[config.mk]
export PLATFORM = asap7
export DESIGN_NAME = wb_stage_flat
export DESIGN_NICKNAME = d
export VERILOG_FILES = /design/src/rtl/wb_stage_if.sv /design/src/rtl/wb_stage.sv /design/src/flat_wrapper.sv
export SDC_FILE = /design/constraint.sdc
export NUM_CORES = 1
export LEC_CHECK = 0
export BUFFER_PORTS_ARGS = -buffer_cell BUFx2_ASAP7_75t_R
export CORE_MARGIN = 2.5
export CORE_UTILIZATION = 51
export CORNER = WC
export DETAILED_ROUTE_END_ITERATION = 8
export MAX_ROUTING_LAYER = M5
export PLACE_DENSITY = 0.83
export SETUP_SLACK_MARGIN = 40.0
export SYNTH_ARGS = -nofsm -noshare
export SYNTH_HDL_FRONTEND = slang
export SYNTH_SLANG_ARGS = --single-unit
[constraint.sdc]
# times in ps, capacitances in fF
create_clock -name clk_i -period 670 [get_ports clk_i]
set_clock_uncertainty 10 [all_clocks]
set_input_delay 100.5 -clock clk_i [delete_from_list [all_inputs] [get_ports clk_i]]
set_output_delay 100.5 -clock clk_i [all_outputs]
set_load 3 [all_outputs]
[src/rtl/wb_stage_if.sv]
// EX -> WB bundle: decoded controls and results from EX, plus register-bank writes,
// flags and branch redirect going back upstream.
interface wb_stage_if #(
    parameter int DW = 32,
    parameter int AW = 5
);
    logic          ex_valid;
    logic          wb_stall;
    logic [DW-1:0] alu_result;
    logic          alu_O, alu_S, alu_C, alu_Z;
    logic [DW-1:0] dm_Q;
    logic [DW-1:0] pc_link;
    logic [3:0]    uc_WF;
    logic [1:0]    uc_S_MXWB;
    logic          uc_WE_RB;
    logic [AW-1:0] uc_WA;
    logic          uc_BR;
    logic          tf_out;

    logic          rb_WE;
    logic [AW-1:0] rb_WA;
    logic [DW-1:0] rb_WD;
    logic          rf_O, rf_S, rf_C, rf_Z;
    logic          br_taken;
    logic [DW-1:0] br_target;
    logic          flushing;
    logic [31:0]   retire_cnt;

    modport master (
        output ex_valid, wb_stall, alu_result, alu_O, alu_S, alu_C, alu_Z, dm_Q, pc_link,
               uc_WF, uc_S_MXWB, uc_WE_RB, uc_WA, uc_BR, tf_out,
        input  rb_WE, rb_WA, rb_WD, rf_O, rf_S, rf_C, rf_Z, br_taken, br_target,
               flushing, retire_cnt
    );

    modport slave (
        input  ex_valid, wb_stall, alu_result, alu_O, alu_S, alu_C, alu_Z, dm_Q, pc_link,
               uc_WF, uc_S_MXWB, uc_WE_RB, uc_WA, uc_BR, tf_out,
        output rb_WE, rb_WA, rb_WD, rf_O, rf_S, rf_C, rf_Z, br_taken, br_target,
               flushing, retire_cnt
    );
endinterface

[src/rtl/wb_stage.sv]
// Writeback stage: registers EX results, selects register-bank write data, owns the
// O/S/C/Z flag register and squashes the instructions fetched behind a taken branch.
module wb_stage #(
    parameter int DW           = 32,
    parameter int AW           = 5,
    parameter int FLUSH_CYCLES = 2
) (
    input  logic    clk_i,
    input  logic    rst_i,
    wb_stage_if.slave bus
);
    localparam int CW = $clog2(FLUSH_CYCLES + 2);
    localparam logic [0:0] S_RUN   = 1'b0;
    localparam logic [0:0] S_FLUSH = 1'b1;

    logic [0:0]    state_q, state_d;
    logic [CW-1:0] cnt_q, cnt_d;
    logic          we_q, we_d;
    logic [AW-1:0] wa_q, wa_d;
    logic [DW-1:0] wd_q, wd_d;
    logic [3:0]    flags_q, flags_d;
    logic          br_q, br_d;
    logic [DW-1:0] tgt_q, tgt_d;
    logic [31:0]   retire_q, retire_d;

    logic          accept, squash, taken;
    logic [3:0]    alu_flags;
    logic [DW-1:0] wd_sel;

    assign accept    = bus.ex_valid & ~bus.wb_stall & (state_q == S_RUN);
    assign squash    = bus.ex_valid & ~bus.wb_stall & (state_q == S_FLUSH);
    assign taken     = accept & bus.uc_BR & bus.tf_out;
    assign alu_flags = {bus.alu_O, bus.alu_S, bus.alu_C, bus.alu_Z};

    always_comb begin
        case (bus.uc_S_MXWB)
            2'd1:    wd_sel = bus.dm_Q;
            2'd2:    wd_sel = bus.pc_link;
            default: wd_sel = bus.alu_result;
        endcase
    end

    always_comb begin
        state_d  = state_q;
        cnt_d    = cnt_q;
        we_d     = 1'b0;
        br_d     = 1'b0;
        wa_d     = wa_q;
        wd_d     = wd_q;
        flags_d  = flags_q;
        tgt_d    = tgt_q;
        retire_d = retire_q;
        if (accept) begin
            we_d     = bus.uc_WE_RB;
            wa_d     = bus.uc_WA;
            wd_d     = wd_sel;
            retire_d = retire_q + 32'd1;
            for (int i = 0; i < 4; i++)
                flags_d[i] = bus.uc_WF[i] ? alu_flags[i] : flags_q[i];
            // A taken branch still performs its own link write and flag update.
            if (taken) begin
                br_d  = 1'b1;
                tgt_d = bus.alu_result;
                if (FLUSH_CYCLES > 0) begin
                    state_d = S_FLUSH;
                    cnt_d   = CW'(FLUSH_CYCLES);
                end
            end
        end
        // Only valid instructions consume flush slots; bubbles do not.
        if (squash) begin
            cnt_d = cnt_q - CW'(1);
            if (cnt_q == CW'(1))
                state_d = S_RUN;
        end
    end

    always_ff @(posedge clk_i or posedge rst_i) begin
        if (rst_i) begin
            state_q  <= S_RUN;
            cnt_q    <= '0;
            we_q     <= 1'b0;
            wa_q     <= '0;
            wd_q     <= '0;
            flags_q  <= '0;
            br_q     <= 1'b0;
            tgt_q    <= '0;
            retire_q <= '0;
        end else begin
            state_q  <= state_d;
            cnt_q    <= cnt_d;
            we_q     <= we_d;
            wa_q     <= wa_d;
            wd_q     <= wd_d;
            flags_q  <= flags_d;
            br_q     <= br_d;
            tgt_q    <= tgt_d;
            retire_q <= retire_d;
        end
    end

    assign bus.rb_WE      = we_q;
    assign bus.rb_WA      = wa_q;
    assign bus.rb_WD      = wd_q;
    assign bus.rf_O       = flags_q[3];
    assign bus.rf_S       = flags_q[2];
    assign bus.rf_C       = flags_q[1];
    assign bus.rf_Z       = flags_q[0];
    assign bus.br_taken   = br_q;
    assign bus.br_target  = tgt_q;
    assign bus.flushing   = (state_q == S_FLUSH);
    assign bus.retire_cnt = retire_q;
endmodule

[src/flat_wrapper.sv]
// flat-port wrapper written by rule: the top's interface ports become plain ports
module wb_stage_flat 
#(
    parameter int DW           = 32,
    parameter int AW           = 5,
    parameter int FLUSH_CYCLES = 2
)
  (clk_i, rst_i, bus_ex_valid, bus_wb_stall, bus_alu_result, bus_alu_O, bus_alu_S, bus_alu_C, bus_alu_Z, bus_dm_Q, bus_pc_link, bus_uc_WF, bus_uc_S_MXWB, bus_uc_WE_RB, bus_uc_WA, bus_uc_BR, bus_tf_out, bus_rb_WE, bus_rb_WA, bus_rb_WD, bus_rf_O, bus_rf_S, bus_rf_C, bus_rf_Z, bus_br_taken, bus_br_target, bus_flushing, bus_retire_cnt);
  wb_stage_if #(.DW(DW), .AW(AW)) bus_i ();
  input  logic clk_i;
  input  logic rst_i;
  input wire logic [$bits(bus_i.ex_valid)-1:0] bus_ex_valid;
  input wire logic [$bits(bus_i.wb_stall)-1:0] bus_wb_stall;
  input wire logic [$bits(bus_i.alu_result)-1:0] bus_alu_result;
  input wire logic [$bits(bus_i.alu_O)-1:0] bus_alu_O;
  input wire logic [$bits(bus_i.alu_S)-1:0] bus_alu_S;
  input wire logic [$bits(bus_i.alu_C)-1:0] bus_alu_C;
  input wire logic [$bits(bus_i.alu_Z)-1:0] bus_alu_Z;
  input wire logic [$bits(bus_i.dm_Q)-1:0] bus_dm_Q;
  input wire logic [$bits(bus_i.pc_link)-1:0] bus_pc_link;
  input wire logic [$bits(bus_i.uc_WF)-1:0] bus_uc_WF;
  input wire logic [$bits(bus_i.uc_S_MXWB)-1:0] bus_uc_S_MXWB;
  input wire logic [$bits(bus_i.uc_WE_RB)-1:0] bus_uc_WE_RB;
  input wire logic [$bits(bus_i.uc_WA)-1:0] bus_uc_WA;
  input wire logic [$bits(bus_i.uc_BR)-1:0] bus_uc_BR;
  input wire logic [$bits(bus_i.tf_out)-1:0] bus_tf_out;
  output wire logic [$bits(bus_i.rb_WE)-1:0] bus_rb_WE;
  output wire logic [$bits(bus_i.rb_WA)-1:0] bus_rb_WA;
  output wire logic [$bits(bus_i.rb_WD)-1:0] bus_rb_WD;
  output wire logic [$bits(bus_i.rf_O)-1:0] bus_rf_O;
  output wire logic [$bits(bus_i.rf_S)-1:0] bus_rf_S;
  output wire logic [$bits(bus_i.rf_C)-1:0] bus_rf_C;
  output wire logic [$bits(bus_i.rf_Z)-1:0] bus_rf_Z;
  output wire logic [$bits(bus_i.br_taken)-1:0] bus_br_taken;
  output wire logic [$bits(bus_i.br_target)-1:0] bus_br_target;
  output wire logic [$bits(bus_i.flushing)-1:0] bus_flushing;
  output wire logic [$bits(bus_i.retire_cnt)-1:0] bus_retire_cnt;
  assign bus_i.ex_valid = bus_ex_valid;
  assign bus_i.wb_stall = bus_wb_stall;
  assign bus_i.alu_result = bus_alu_result;
  assign bus_i.alu_O = bus_alu_O;
  assign bus_i.alu_S = bus_alu_S;
  assign bus_i.alu_C = bus_alu_C;
  assign bus_i.alu_Z = bus_alu_Z;
  assign bus_i.dm_Q = bus_dm_Q;
  assign bus_i.pc_link = bus_pc_link;
  assign bus_i.uc_WF = bus_uc_WF;
  assign bus_i.uc_S_MXWB = bus_uc_S_MXWB;
  assign bus_i.uc_WE_RB = bus_uc_WE_RB;
  assign bus_i.uc_WA = bus_uc_WA;
  assign bus_i.uc_BR = bus_uc_BR;
  assign bus_i.tf_out = bus_tf_out;
  assign bus_rb_WE = bus_i.rb_WE;
  assign bus_rb_WA = bus_i.rb_WA;
  assign bus_rb_WD = bus_i.rb_WD;
  assign bus_rf_O = bus_i.rf_O;
  assign bus_rf_S = bus_i.rf_S;
  assign bus_rf_C = bus_i.rf_C;
  assign bus_rf_Z = bus_i.rf_Z;
  assign bus_br_taken = bus_i.br_taken;
  assign bus_br_target = bus_i.br_target;
  assign bus_flushing = bus_i.flushing;
  assign bus_retire_cnt = bus_i.retire_cnt;
  wb_stage #(.DW(DW), .AW(AW), .FLUSH_CYCLES(FLUSH_CYCLES)) u_core (.clk_i(clk_i), .rst_i(rst_i), .bus(bus_i));
endmodule
# ---- Yosys cells after proc, flatten, opt, wreduce, memory -nomap -nowiden
# Index checks and enable logic that the tools add are counted.
dict set report op_classes {
  addsub 2
  n_eq_ne 3
  mux 11
  n_bitwise 7
  reduce_logical 8
}
# cell count
set ops {}
lappend ops {{$pmux W32 S2} 1}
lappend ops {{$add A32 B1 Y32 const B} 1}
lappend ops {{$reduce_and A2 Y1} 6}
lappend ops {{$mux W1} 7}
lappend ops {{$mux W2} 3}
lappend ops {{$and A1 B1 Y1} 5}
lappend ops {{$eq A2 B1 Y1 const B} 2}
lappend ops {{$reduce_bool A2 Y1} 2}
lappend ops {{$eq A2 B2 Y1 const B} 1}
lappend ops {{$not A1 Y1} 2}
lappend ops {{$sub A2 B1 Y2 const B} 1}
dict set report word_totals {
  ff_bits 110
  inputBits 118
  output_inout_bits 108
  word_cells 43
}

# ---- Logic depth before layout (Yosys ltp)
# Gate-level depths: netlist of run 1.
dict set report logic_depth {
  ltp_word 9
  depth_mapped 6
  ltp_nobuf 5
}

# ---- Worst setup path before layout of run 1
# OpenSTA, ideal clock, no wires.
dict set report synth_timing {
  kind {register to register}
  startpoint {register u_core.state_q (netlist: u_core.bus.flushing)}
  endpoint {register u_core.retire_q[28] (netlist: u_core.bus.retire_cnt[28])}
  setup_time_ps 38.8
  arrival_time_ps 417.7
  required_time_ps 621.2
  path_slack_ps 203.5
  stages_incl_launch_ff 7
  path_buffers 1
  synth_period_minus_slack_ps 466.5
  cell_sequence {DFFASRHQNx1 INVx2 OR5x1 OR5x1 BUFx3 OR4x1 XNOR2x1}
}
dict set report synth_between {
  elab_chain_len 2
}
# item line_no
set synth_lines {}
lappend synth_lines {{start, declared} wb_stage.sv:16} ;# logic [0:0] state_q, state_d;
lappend synth_lines {{start signal, assigned} wb_stage.sv:90} ;# state_q <= state_d;
lappend synth_lines {{$not A1 Y1} wb_stage.sv:30} ;# assign accept = bus.ex_valid & ~bus.wb_stall & (state_q == S_RUN);
lappend synth_lines {{$and A1 B1 Y1} wb_stage.sv:30}
lappend synth_lines {{end signal, assigned} wb_stage.sv:98} ;# retire_q <= retire_d;
lappend synth_lines {{end, declared} wb_stage.sv:24} ;# logic [31:0] retire_q, retire_d;
# Every way passes these cells.
# A chain may end at the register's enable or synchronous reset.

# ---- Final worst setup path of run 1
dict set report layout_timing {
  startpoint {register u_core.retire_q[0] (netlist: u_core.bus.retire_cnt[0])}
  endpoint {register u_core.retire_q[31] (netlist: u_core.bus.retire_cnt[31])}
}
dict set report layout_between {
  elab_chain_len 1
}
# item line_no
set layout_lines {}
lappend layout_lines {{$add A32 B1 Y32} wb_stage.sv:57} ;# retire_d = retire_q + 32'd1;
# Every way passes these cells.

==> flow_summary_export.csv, run 1 <==
group,metric,value,unit
outcome,status,"finished clean",
power,power.density,5910,mW/mm2
timing,grt_setup_unrepaired,"false",
timing,hold_viol,0,
synthesis,ys_ff_latch,110,
timing,drv_slew,0,
placed_design,gp_congestion,0.618,
synthesis,synth_flop_cell,"DFFASRHQNx1",
detailed_routing,wl_per_cell,2.38,um
detailed_routing,drt-initial-drc-count,154,
power,ir_drop,1790,uV
layout,fin_cells,952,
worst_setup_path,cp_max_fo,7,
synthesis,netlist_area,79.3,um2
placed_design,portBuffers,225,
worst_setup_path,critPathKind,"flip-flop to flip-flop",
synthesis,avgSynthCellArea,0.150,um2
global_routing,first_global_vias,5848,
worst_setup_path,end_kind,"flip-flop",
synthesis,yosys.area_share.adder,0,%
timing,worst_pin_slew,266,ps
layout,final_cell_area,104,um2
timing,fin_setup_tns,0,ps
worst_setup_path,cp_top_family,"simple AND/OR/NAND/NOR gates",
detailed_routing,finalWirelength,2270,um
detailed_routing,detail_route.first_pass.iterations,4,
synthesis,synth_cell_types,23,
synthesis,yosys.area.top_type_share,52.6,%
placed_design,place_area,102,um2
layout,fillCellCount,757,
detailed_routing,ant_nets,0,
synthesis,netlist_top_cells_count,"INVx1, DFFASRHQNx1, OR2x2, OA21x2, AO21x1",
timing,fmax,2.02,GHz
clock_tree,cts_buffers,9,
placed_design,hpwlAfterDp,1820,um
detailed_routing,vias,6260,
clock_tree,cts_setup_buffers,0,
synthesis,synth_compound_area_share,20.3,%
clock_tree,clkTransAtPathRegs,45,ps
worst_setup_path,critPathSlowestCell,"DFFASRHQNx1",
global_routing,grt_pass1_wl,3320,um
power,leakagePower,979,nW
synthesis,synthXorXnorAreaFrac,6.54,%
synthesis,synthTopCellsByArea,"DFFASRHQNx1, INVx1, OA22x2",
synthesis,synth-seq-area-share,52.6,%
timing,min_period,495,ps
synthesis,synth_simple_gate_area_share,11.9,%
floorplan,die_w,17.5,um
worst_setup_path,critPathMaxStageDelay,118,ps
synthesis,synthCells,530,
global_routing,grt_usage,11.3,%
clock_tree,cts_root_buffer,"BUFx4",
placed_design,dp.cells,936,
layout,drive_gt1_share,50.0,%
floorplan,rows,45,
layout,antenna_cells,0,
clock_tree,cts-resized-gates,0,
global_routing,grt_max_degree,57,
clock_tree,cts-hold-fix-buffers,0,
detailed_routing,via_per_inst,6.58,
clock_tree,htreeDepth,3,
synthesis,synth_top_cell_by_area,"DFFASRHQNx1",
clock_tree,clockBufferDepth,2,
timing,finalSetupViolCount,0,
synthesis,synth_comb_area_leader,"compound AO/OA/AOI/OAI gates",
floorplan,start_util,52.6,%
floorplan,fp.dieH,17.5,um
worst_setup_path,cp.required,730,ps
clock_tree,clk_latency,97,ps
global_routing,grt_remaining_overflow,0,
flow_run,cap_violations,0,
floorplan,dieArea,305,um2
timing,fin_crit_sh,73.9,%
layout,area_growth,30.7,%
worst_setup_path,critPathLaunchType,"flip-flop",
clock_tree,tritoncts,"built",
synthesis,yosysWarnings,1,
floorplan,io_pins,226,
hold_path,min_path_type,"input pin to flip-flop",
worst_setup_path,path_buf_inv,0,
layout,nets,975,
detailed_routing,drc,0,
floorplan,design.core.area,151,um2
synthesis,async_flop_share,100,%
worst_setup_path,cp_cell_sequence,"OR3x1 -> OR4x1 -> OR5x1 -> OR4x1 -> XNOR2x2",
timing,relSlewSlack,16.8,%
worst_setup_path,path_common_cell,"OR4x1",
worst_setup_path,arrival,554,ps
synthesis,synth.most_common_cell,"INVx1",
clock_tree,cts_sinks,110,
==> placed cells by master, fill, tap and decap left out <==
cell	instances
BUFx8	2
BUFx6f	2
OR4x1	15
AND3x1	5
XNOR2x1	4
OA22x2	32
AOI21x1	2
INVx2	2
TIEHIx1	110
INVx3	3
INVx1	111
XOR2x2	1
BUFx2	230
BUFx3	2
NAND3x1	1
OR5x1	4
NAND2x1	6
BUFx4	9
OR2x2	45
AO21x1	38
OR3x1	23
INVx4	1
XNOR2x2	27
AND2x2	2
OA21x2	41
DFFASRHQNx1	110
OA211x2	32
NOR2x1	2
==> report_power, final <==
part           leakage, nW  switching, W  total (W)  internal [W]
registers              261     0.0000227   0.000250      0.000227
logic                  692      0.000157   0.000285      0.000128
clock network         26.5     0.0000469  0.0000776     0.0000306
total                  979      0.000227   0.000613      0.000385
==> area by class of cell <==
type / count / area [um2] / share of cell area [%]
flip-flops and latches: 110 / 41.7 / 40.2
multi-input cells: 280 / 30.7 / 29.7
repair buffers: 232 / 17.1 / 16.5
inverters: 114 / 5.06 / 4.88
tie cells: 110 / 4.81 / 4.64
well taps: 90 / 2.62 / 2.53
clock buffers: 13 / 1.41 / 1.36
clock inverters: 3 / 0.219 / 0.211
==> kinds of logic (layout without fill, tap and decap cells) <==
family,count (synthesis),after routing
flops,110,110
buf+inv,139,362
simple gates,103,103
xor+xnor,32,32
other cells,1,110
compound gates,145,145
==> registers in the layout (all words and copies together) (netlist names) <==
| signal | count |
|---|---|
| u_core.bus.br_taken | 1 |
| u_core.bus.br_target | 32 |
| u_core.bus.flushing | 1 |
| u_core.bus.rb_WA | 5 |
| u_core.bus.rb_WD | 32 |
| u_core.bus.rb_WE | 1 |
| u_core.bus.retire_cnt | 32 |
| u_core.cnt_q | 2 |
| u_core.flags_q | 4 |
==> per-layer routing <==
metal | routed length [um] | share of wire, % | track usage [%] | vias to the layer above
M1 | - | - | - | 2271
M5 | 155 | 6.8 | 3.51 | 0
M4 | 397 | 18 | 5.18 | 113
M3 | 963 | 43 | 15.9 | 548
M7 | 0 | 0 | - | -
M2 | 748 | 33 | 18.1 | 3328
M6 | 0 | 0 | - | 0
==> stage by stage <==
| step | utilization (%) | setup slack [ps] | hold WS, ps | power (W) |
|---|---|---|---|---|
| finish | 68.7 | 175 | 15.4 | 0.000613 |
| floorplan | - | 41.1 | 83.7 | 0.000440 |
| global route | 68.7 | 164 | 6.53 | 0.000635 |
| global placement | 67.6 | 184 | 90.4 | 0.000537 |
| CTS | 68.7 | 177 | 11.9 | 0.000617 |
| detailed placement | 67.6 | 173 | 91.6 | 0.000541 |
==> final timing paths <==
path / from / end / slack [ps] / depth (start not counted)
max in group asynchronous: rst_i / u_core.bus.br_target[2] / 441 / 3
worst max-delay path: u_core.bus.retire_cnt[0] / u_core.bus.retire_cnt[31] / 175 / 5
worst max register to register: u_core.bus.retire_cnt[0] / u_core.bus.retire_cnt[31] / 175 / 5
min in group asynchronous: rst_i / u_core.bus.rb_WD[4] / 23 / 2
worst min register to register: u_core.bus.rb_WD[30] / u_core.bus.rb_WD[30] / 92 / 2
worst min-delay path: bus_uc_WE_RB / u_core.bus.rb_WE / 15 / 2
==> worst register-to-register path, stage by stage (launching register included) <==
cell,delay (ps)
DFFASRHQNx1,118
OR3x1,54
OR4x1,87
OR5x1,88
OR4x1,66
XNOR2x2,45
No activity file was read; power rests on OpenSTA's default activity.
==> run 2, diff against run 1 <==
CORE_UTILIZATION = 46   (was 51)
PLACE_DENSITY = 0.79   (was 0.83)
clock period = 427 ps   (was 670 ps; I/O delays follow)
==> run 2 against run 1 <==
  * The flow now finishes with violations (negative setup slack)
  * Power rose by 63%
  * Maximum frequency rose by 3.8%
  * Register-to-register slack got worse by 220 ps
  * Combinational power rose by 71%
  * Clock power rose by 64%
  * Highest routed layer unchanged
  * Count of clock-buffer cells in the layout fell by 2
==> flow_summary_export.csv, run 2 (same netlist as run 1, synthesis figures left out) <==
group,metric,value,unit
clock_tree,clkTransAtPathRegs,49,ps
timing,drv_slew,0,
placed_design,gp_congestion,0.623,
worst_setup_path,cp.required,488,ps
timing,finalSetupViolCount,24,
outcome,status,"complete, but fails checks",
clock_tree,clockBufferDepth,2,
detailed_routing,via_per_inst,6.39,
worst_setup_path,critPathKind,"flip-flop to flip-flop",
worst_setup_path,critPathSlowestCell,"OR5x1",
placed_design,portBuffers,225,
worst_setup_path,end_kind,"flip-flop",
worst_setup_path,arrival,538,ps
outcome,violations,"negative setup slack",
detailed_routing,drt-initial-drc-count,123,
clock_tree,htreeDepth,3,
layout,mostFrequentLayoutCells,"BUFx2, DFFASRHQNx1, TIEHIx1, INVx1, OR2x2",
timing,fmax,2.10,GHz
worst_setup_path,r2r_end,"u_core.bus.retire_cnt[28]",
floorplan,dieArea,329,um2
clock_tree,clk_latency,99,ps
timing,min_period,477,ps
detailed_routing,drc,0,
floorplan,io_pins,226,
layout,drive_gt1_share,58.1,%
power,leakagePower,1280,nW
flow_run,cap_violations,0,
global_routing,grt_remaining_overflow,0,
timing,fin_crit_sh,112,%
clock_tree,cts_buffers,9,
detailed_routing,vias,6956,
worst_setup_path,r2r_cells,5,
timing,worst_pin_slew,170,ps
worst_setup_path,cp_max_fo,7,
placed_design,hpwlAfterDp,1870,um
worst_setup_path,path_common_cell,"OR4x1",
detailed_routing,finalWirelength,2510,um
hold_path,min_path_cells,3,
hold_path,hold_start,"bus_alu_result[1]",
timing,hold_viol,0,
detailed_routing,wl_per_cell,2.30,um
layout,fin_cells,1088,
clock_tree,tritoncts,"built",
layout,nets,1107,
power,p_total,0.00100,W
floorplan,design.core.area,166,um2
hold_path,min_to,"u_core.bus.br_target[1]",
clock_tree,cts_sinks,110,
timing,holdWs,6.37,ps
layout,layout_commonest_cell,"BUFx2",
detailed_routing,ant_nets,0,
layout,area_growth,48.2,%
detailed_routing,detail_route.first_pass.iterations,4,
floorplan,start_util,47.8,%
worst_setup_path,r2r_setup_slack,-50,ps
worst_setup_path,r2r-start,"u_core.bus.retire_cnt[5]",
power,ir_drop,2870,uV
floorplan,fp.dieH,18.1,um
global_routing,grt_max_degree,49,
worst_setup_path,cp_cell_sequence,"OR4x1 -> OR3x1 -> OR5x1 -> OR4x1 -> XNOR2x1",
global_routing,grt_pass1_wl,3410,um
floorplan,die_w,18.1,um
clock_tree,cts_root_buffer,"BUFx4",
global_routing,grt_usage,10.9,%
timing,grt_setup_unrepaired,"true",
timing,relSlewSlack,46.8,%
floorplan,rows,47,
global_routing,first_global_vias,5994,
placed_design,dp.cells,987,
timing,setup_ws,-49.6,ps
layout,antenna_cells,0,
worst_setup_path,critPathMaxStageDelay,105,ps
worst_setup_path,critPathLaunchType,"flip-flop",
power,power.density,8510,mW/mm2
hold_path,min_path_type,"input pin to flip-flop",
[run 2: cell count changes in the layout (fill, tap and decap cells not counted), sizes merged]
cell and change:
INV +1, BUF +130, CKINVDC +1
[run 2: layout make-up]
cell class	instances	area (um2)
clock inverter	5	0.700
tie	110	4.81
tap	94	2.74
fill	851	48.2
sequential	110	41.7
inverter	114	5.41
clock buffer	11	1.20
multi-input combinational	280	31.0
timing repair buffer	364	30.0
[run 2: worst max-delay path by stage]
stage | from | to | slack [ps] | cells after the start
floorplan | u_core.bus.flushing | u_core.bus.retire_cnt[28] | -39 | 6
global placement | u_core.bus.retire_cnt[7] | u_core.bus.retire_cnt[28] | -38 | 5
detailed placement | u_core.bus.retire_cnt[7] | u_core.bus.retire_cnt[28] | -44 | 5
CTS | u_core.bus.retire_cnt[4] | u_core.bus.retire_cnt[26] | -37 | 6
global route | u_core.bus.retire_cnt[7] | u_core.bus.retire_cnt[28] | -58 | 5
finish | u_core.bus.retire_cnt[5] | u_core.bus.retire_cnt[28] | -50 | 5
[run 2: critical path: cells and delay by family, from the launching register on]
| family | cells | cell delay, ps |
|---|---|---|
| flops | 1 | 104 |
| simple gates | 4 | 308 |
| xor+xnor | 1 | 24 |
[run 2: what timing repair did]
| item | CTS | global route |
|---|---|---|
| setup buffers | 12 | 29 |
| hold endpoints to repair | 43 | 29 |
| hold buffers | 11 | 27 |
| pin swaps | 22 | 21 |
| gates resized for setup | 23 | 118 |
| cloned | 3 | 3 |
| endpoints found under the setup margin | 62 | 83 |
[run 2: metrics by stage]
stage | setup slack, ps | area [um2] | util, % | setup TNS, ps
after floorplan | -39.4 | 84.1 | - | -239
after global placement | -38.1 | 106 | 63.9 | -265
after detailed placement | -43.8 | 106 | 63.9 | -384
after CTS | -36.9 | 110 | 66.5 | -414
after global routing | -58.4 | 118 | 70.9 | -778
final | -49.6 | 118 | 70.9 | -577
[run 2: metal layers]
layer  GRT usage [%]  wire length (um)  share of wire [%]
M7                 -                 0                  0
M6                 -                 0                  0
M5              3.79               183                7.3
M4              4.33               382                 15
M3              15.1              1090                 44
M2              18.4               848                 34
[run 2: where the power goes]
part           leakage (nW)  switching [W]  total, W  internal [W]
registers               261      0.0000300  0.000386      0.000355
logic                   991       0.000261  0.000488      0.000226
clock network          28.3      0.0000816  0.000127     0.0000454
==> run 3, diff against run 2 <==
RECOVER_POWER = 100   (was unset)
==> run 3 against run 2 <==
  * The flow finishes with violations (max-slew violations, negative setup slack)
  * First-iteration DRC count decreased by 23%
  * Flip-flop and latch count did not move
  * Sequential share of layout area grew 0.21 points
  * Global-route usage did not move
  * Worst setup slack improved by 0.39 ps
  * Maximum frequency barely moved
  * Core utilization is 0.42 points lower
  * Die area stayed put
  * Clock power about the same
  * Count of clock-buffer cells in the layout unchanged
  * Largest cell class unchanged
==> flow_summary_export.csv, run 3 (same netlist as run 1, synthesis figures left out) <==
group,metric,value,unit
detailed_routing,wl_m3,1090,um
clock_tree,htreeDepth,3,
floorplan,dieArea,329,um2
placed_design,dp_slack,-43.8,ps
detailed_routing,wl_per_cell,2.30,um
timing,fin_crit_sh,112,%
floorplan,fp.dieH,18.1,um
hold_path,min_path_type,"input pin to flip-flop",
layout,layout_commonest_cell,"BUFx2",
worst_setup_path,arrival,537,ps
timing,drv_slew,42,
detailed_routing,via_per_inst,6.38,
placed_design,hpwlAfterDp,1870,um
detailed_routing,top_layer,"M5",
timing,grt_setup_unrepaired,"true",
layout,fillCellCount,860,
timing,hold_viol,0,
floorplan,design.core.area,166,um2
layout,area_growth,47.4,%
power,p_total,0.000998,W
worst_setup_path,r2r_setup_slack,-49,ps
layout,antenna_cells,0,
outcome,status,"complete, but fails checks",
detailed_routing,ant_nets,0,
worst_setup_path,cp_top_family,"simple AND/OR/NAND/NOR gates",
placed_design,gp_congestion,0.623,
global_routing,grt_max_degree,49,
global_routing,grt_usage,10.9,%
detailed_routing,vias,6941,
worst_setup_path,cp_cell_sequence,"OR4x1 -> OR3x1 -> OR5x1 -> OR4x1 -> XNOR2x1",
clock_tree,cts_buffers,9,
detailed_routing,detail_route.first_pass.iterations,4,
clock_tree,tritoncts,"built",
layout,multi_input_area,30.7,um2
clock_tree,clockBufferDepth,2,
worst_setup_path,critPathKind,"flip-flop to flip-flop",
placed_design,portBuffers,225,
clock_tree,clkTransAtPathRegs,48,ps
clock_tree,cts_sinks,110,
power,ir_drop,2870,uV
timing,worst_pin_slew,555,ps
global_routing,grt_pass1_wl,3410,um
worst_setup_path,critPathSlowestCell,"OR5x1",
power,leakagePower,1260,nW
clock_tree,clk_latency,98,ps
timing,fmax,2.10,GHz
detailed_routing,wl_m2,840,um
detailed_routing,finalWirelength,2500,um
flow_run,cap_violations,0,
layout,nets,1107,
layout,register_area,41.7,um2
clock_tree,cts_root_buffer,"BUFx4",
global_routing,first_global_vias,5994,
worst_setup_path,critPathMaxStageDelay,105,ps
layout,mostFrequentLayoutCells,"BUFx2, DFFASRHQNx1, TIEHIx1, INVx1, OR2x2",
floorplan,start_util,47.8,%
timing,min_period,476,ps
worst_setup_path,critPathLaunchType,"flip-flop",
power,power.density,8540,mW/mm2
worst_setup_path,cp.required,488,ps
layout,drive_gt1_share,57.8,%
floorplan,rows,47,
worst_setup_path,path_buf_inv,0,
floorplan,die_w,18.1,um
worst_setup_path,cp_max_fo,7,
timing,setup_ws,-49.2,ps
worst_setup_path,path_common_cell,"OR4x1",
outcome,violations,"max-slew violations, negative setup slack",
timing,relSlewSlack,-73.5,%
detailed_routing,drt-initial-drc-count,95,
detailed_routing,drc,0,
global_routing,grt_remaining_overflow,0,
floorplan,io_pins,226,
timing,finalSetupViolCount,72,
worst_setup_path,end_kind,"flip-flop",
detailed_routing,dr_wl_m4,389,um
## run 3: cell count changes in the layout (fill, tap and decap cells not counted)
cell,change
AND3x1,+1
BUFx6f,-4
NAND3x1,+1
INVx4,-1
BUFx5,+2
INVx1,+1
BUFx2,+9
BUFx10,-1
BUFx3,-7
NAND3x2,-1
AND3x4,-1
BUFx4,+1
## run 3: timing repair
| item | in CTS | in global routing |
|---|---|---|
| gates cloned | 3 | 3 |
| endpoints found under the hold margin | 43 | 29 |
| setup endpoints to repair | 62 | 83 |
| gates resized for setup | 23 | 118 |
| setup buffers | 12 | 29 |
| hold buffers | 11 | 27 |
| pin swaps | 22 | 21 |
## run 3: through the flow
step                      hold WS [ps]  cells  util (%)  TNS (ps)  instance area (um2)
final                             6.05   1088      70.5      -723                  117
after global routing            0.0795   1088      70.5     -2155                  117
after CTS                        0.106   1029      66.5      -414                  110
after detailed placement          90.6    987      63.9      -384                  106
after global placement            89.5    987      63.9      -265                  106
after floorplan                   62.8    639         -      -239                 84.1
## run 3: tightest hold or removal path: stages
cell and delay, ps:
BUFx2 25, OR2x2 33, OA21x2 24
## run 3: cell type report
type,count,share of cell area [%]
inverter,114,4.59
clock inverter,5,0.599
timing repair buffer,364,25.4
multi-input combinational,280,26.3
tie,110,4.12
clock buffer,11,1.02
sequential,110,35.7
tap,94,2.34
## run 3: metal layers
| metal | global-route usage [%] | vias to the layer above |
|---|---|---|
| M5 | 3.79 | 0 |
| M2 | 18.4 | 3699 |
| M1 | - | 2535 |
| M4 | 4.33 | 130 |
| M6 | - | 0 |
| M3 | 15.1 | 577 |
| M7 | - | - |
## run 3: path summary, 6_finish.rpt
kind                                           from                         to  cells after the start
max                        u_core.bus.retire_cnt[5]  u_core.bus.retire_cnt[28]                      5
max in group asynchronous                     rst_i  u_core.bus.retire_cnt[12]                      5
min                               bus_alu_result[1]    u_core.bus.br_target[1]                      3
min in group asynchronous                     rst_i    u_core.bus.br_target[5]                      4
max reg2reg                u_core.bus.retire_cnt[5]  u_core.bus.retire_cnt[28]                      5
min reg2reg                    u_core.bus.rb_WD[15]       u_core.bus.rb_WD[15]                      2
## run 3: power by group
part	switching (W)	total [W]	leakage, nW	internal, W
registers	0.0000299	0.000386	261	0.000356
clock network	0.0000814	0.000127	28.3	0.0000454
logic	0.000261	0.000485	969	0.000223
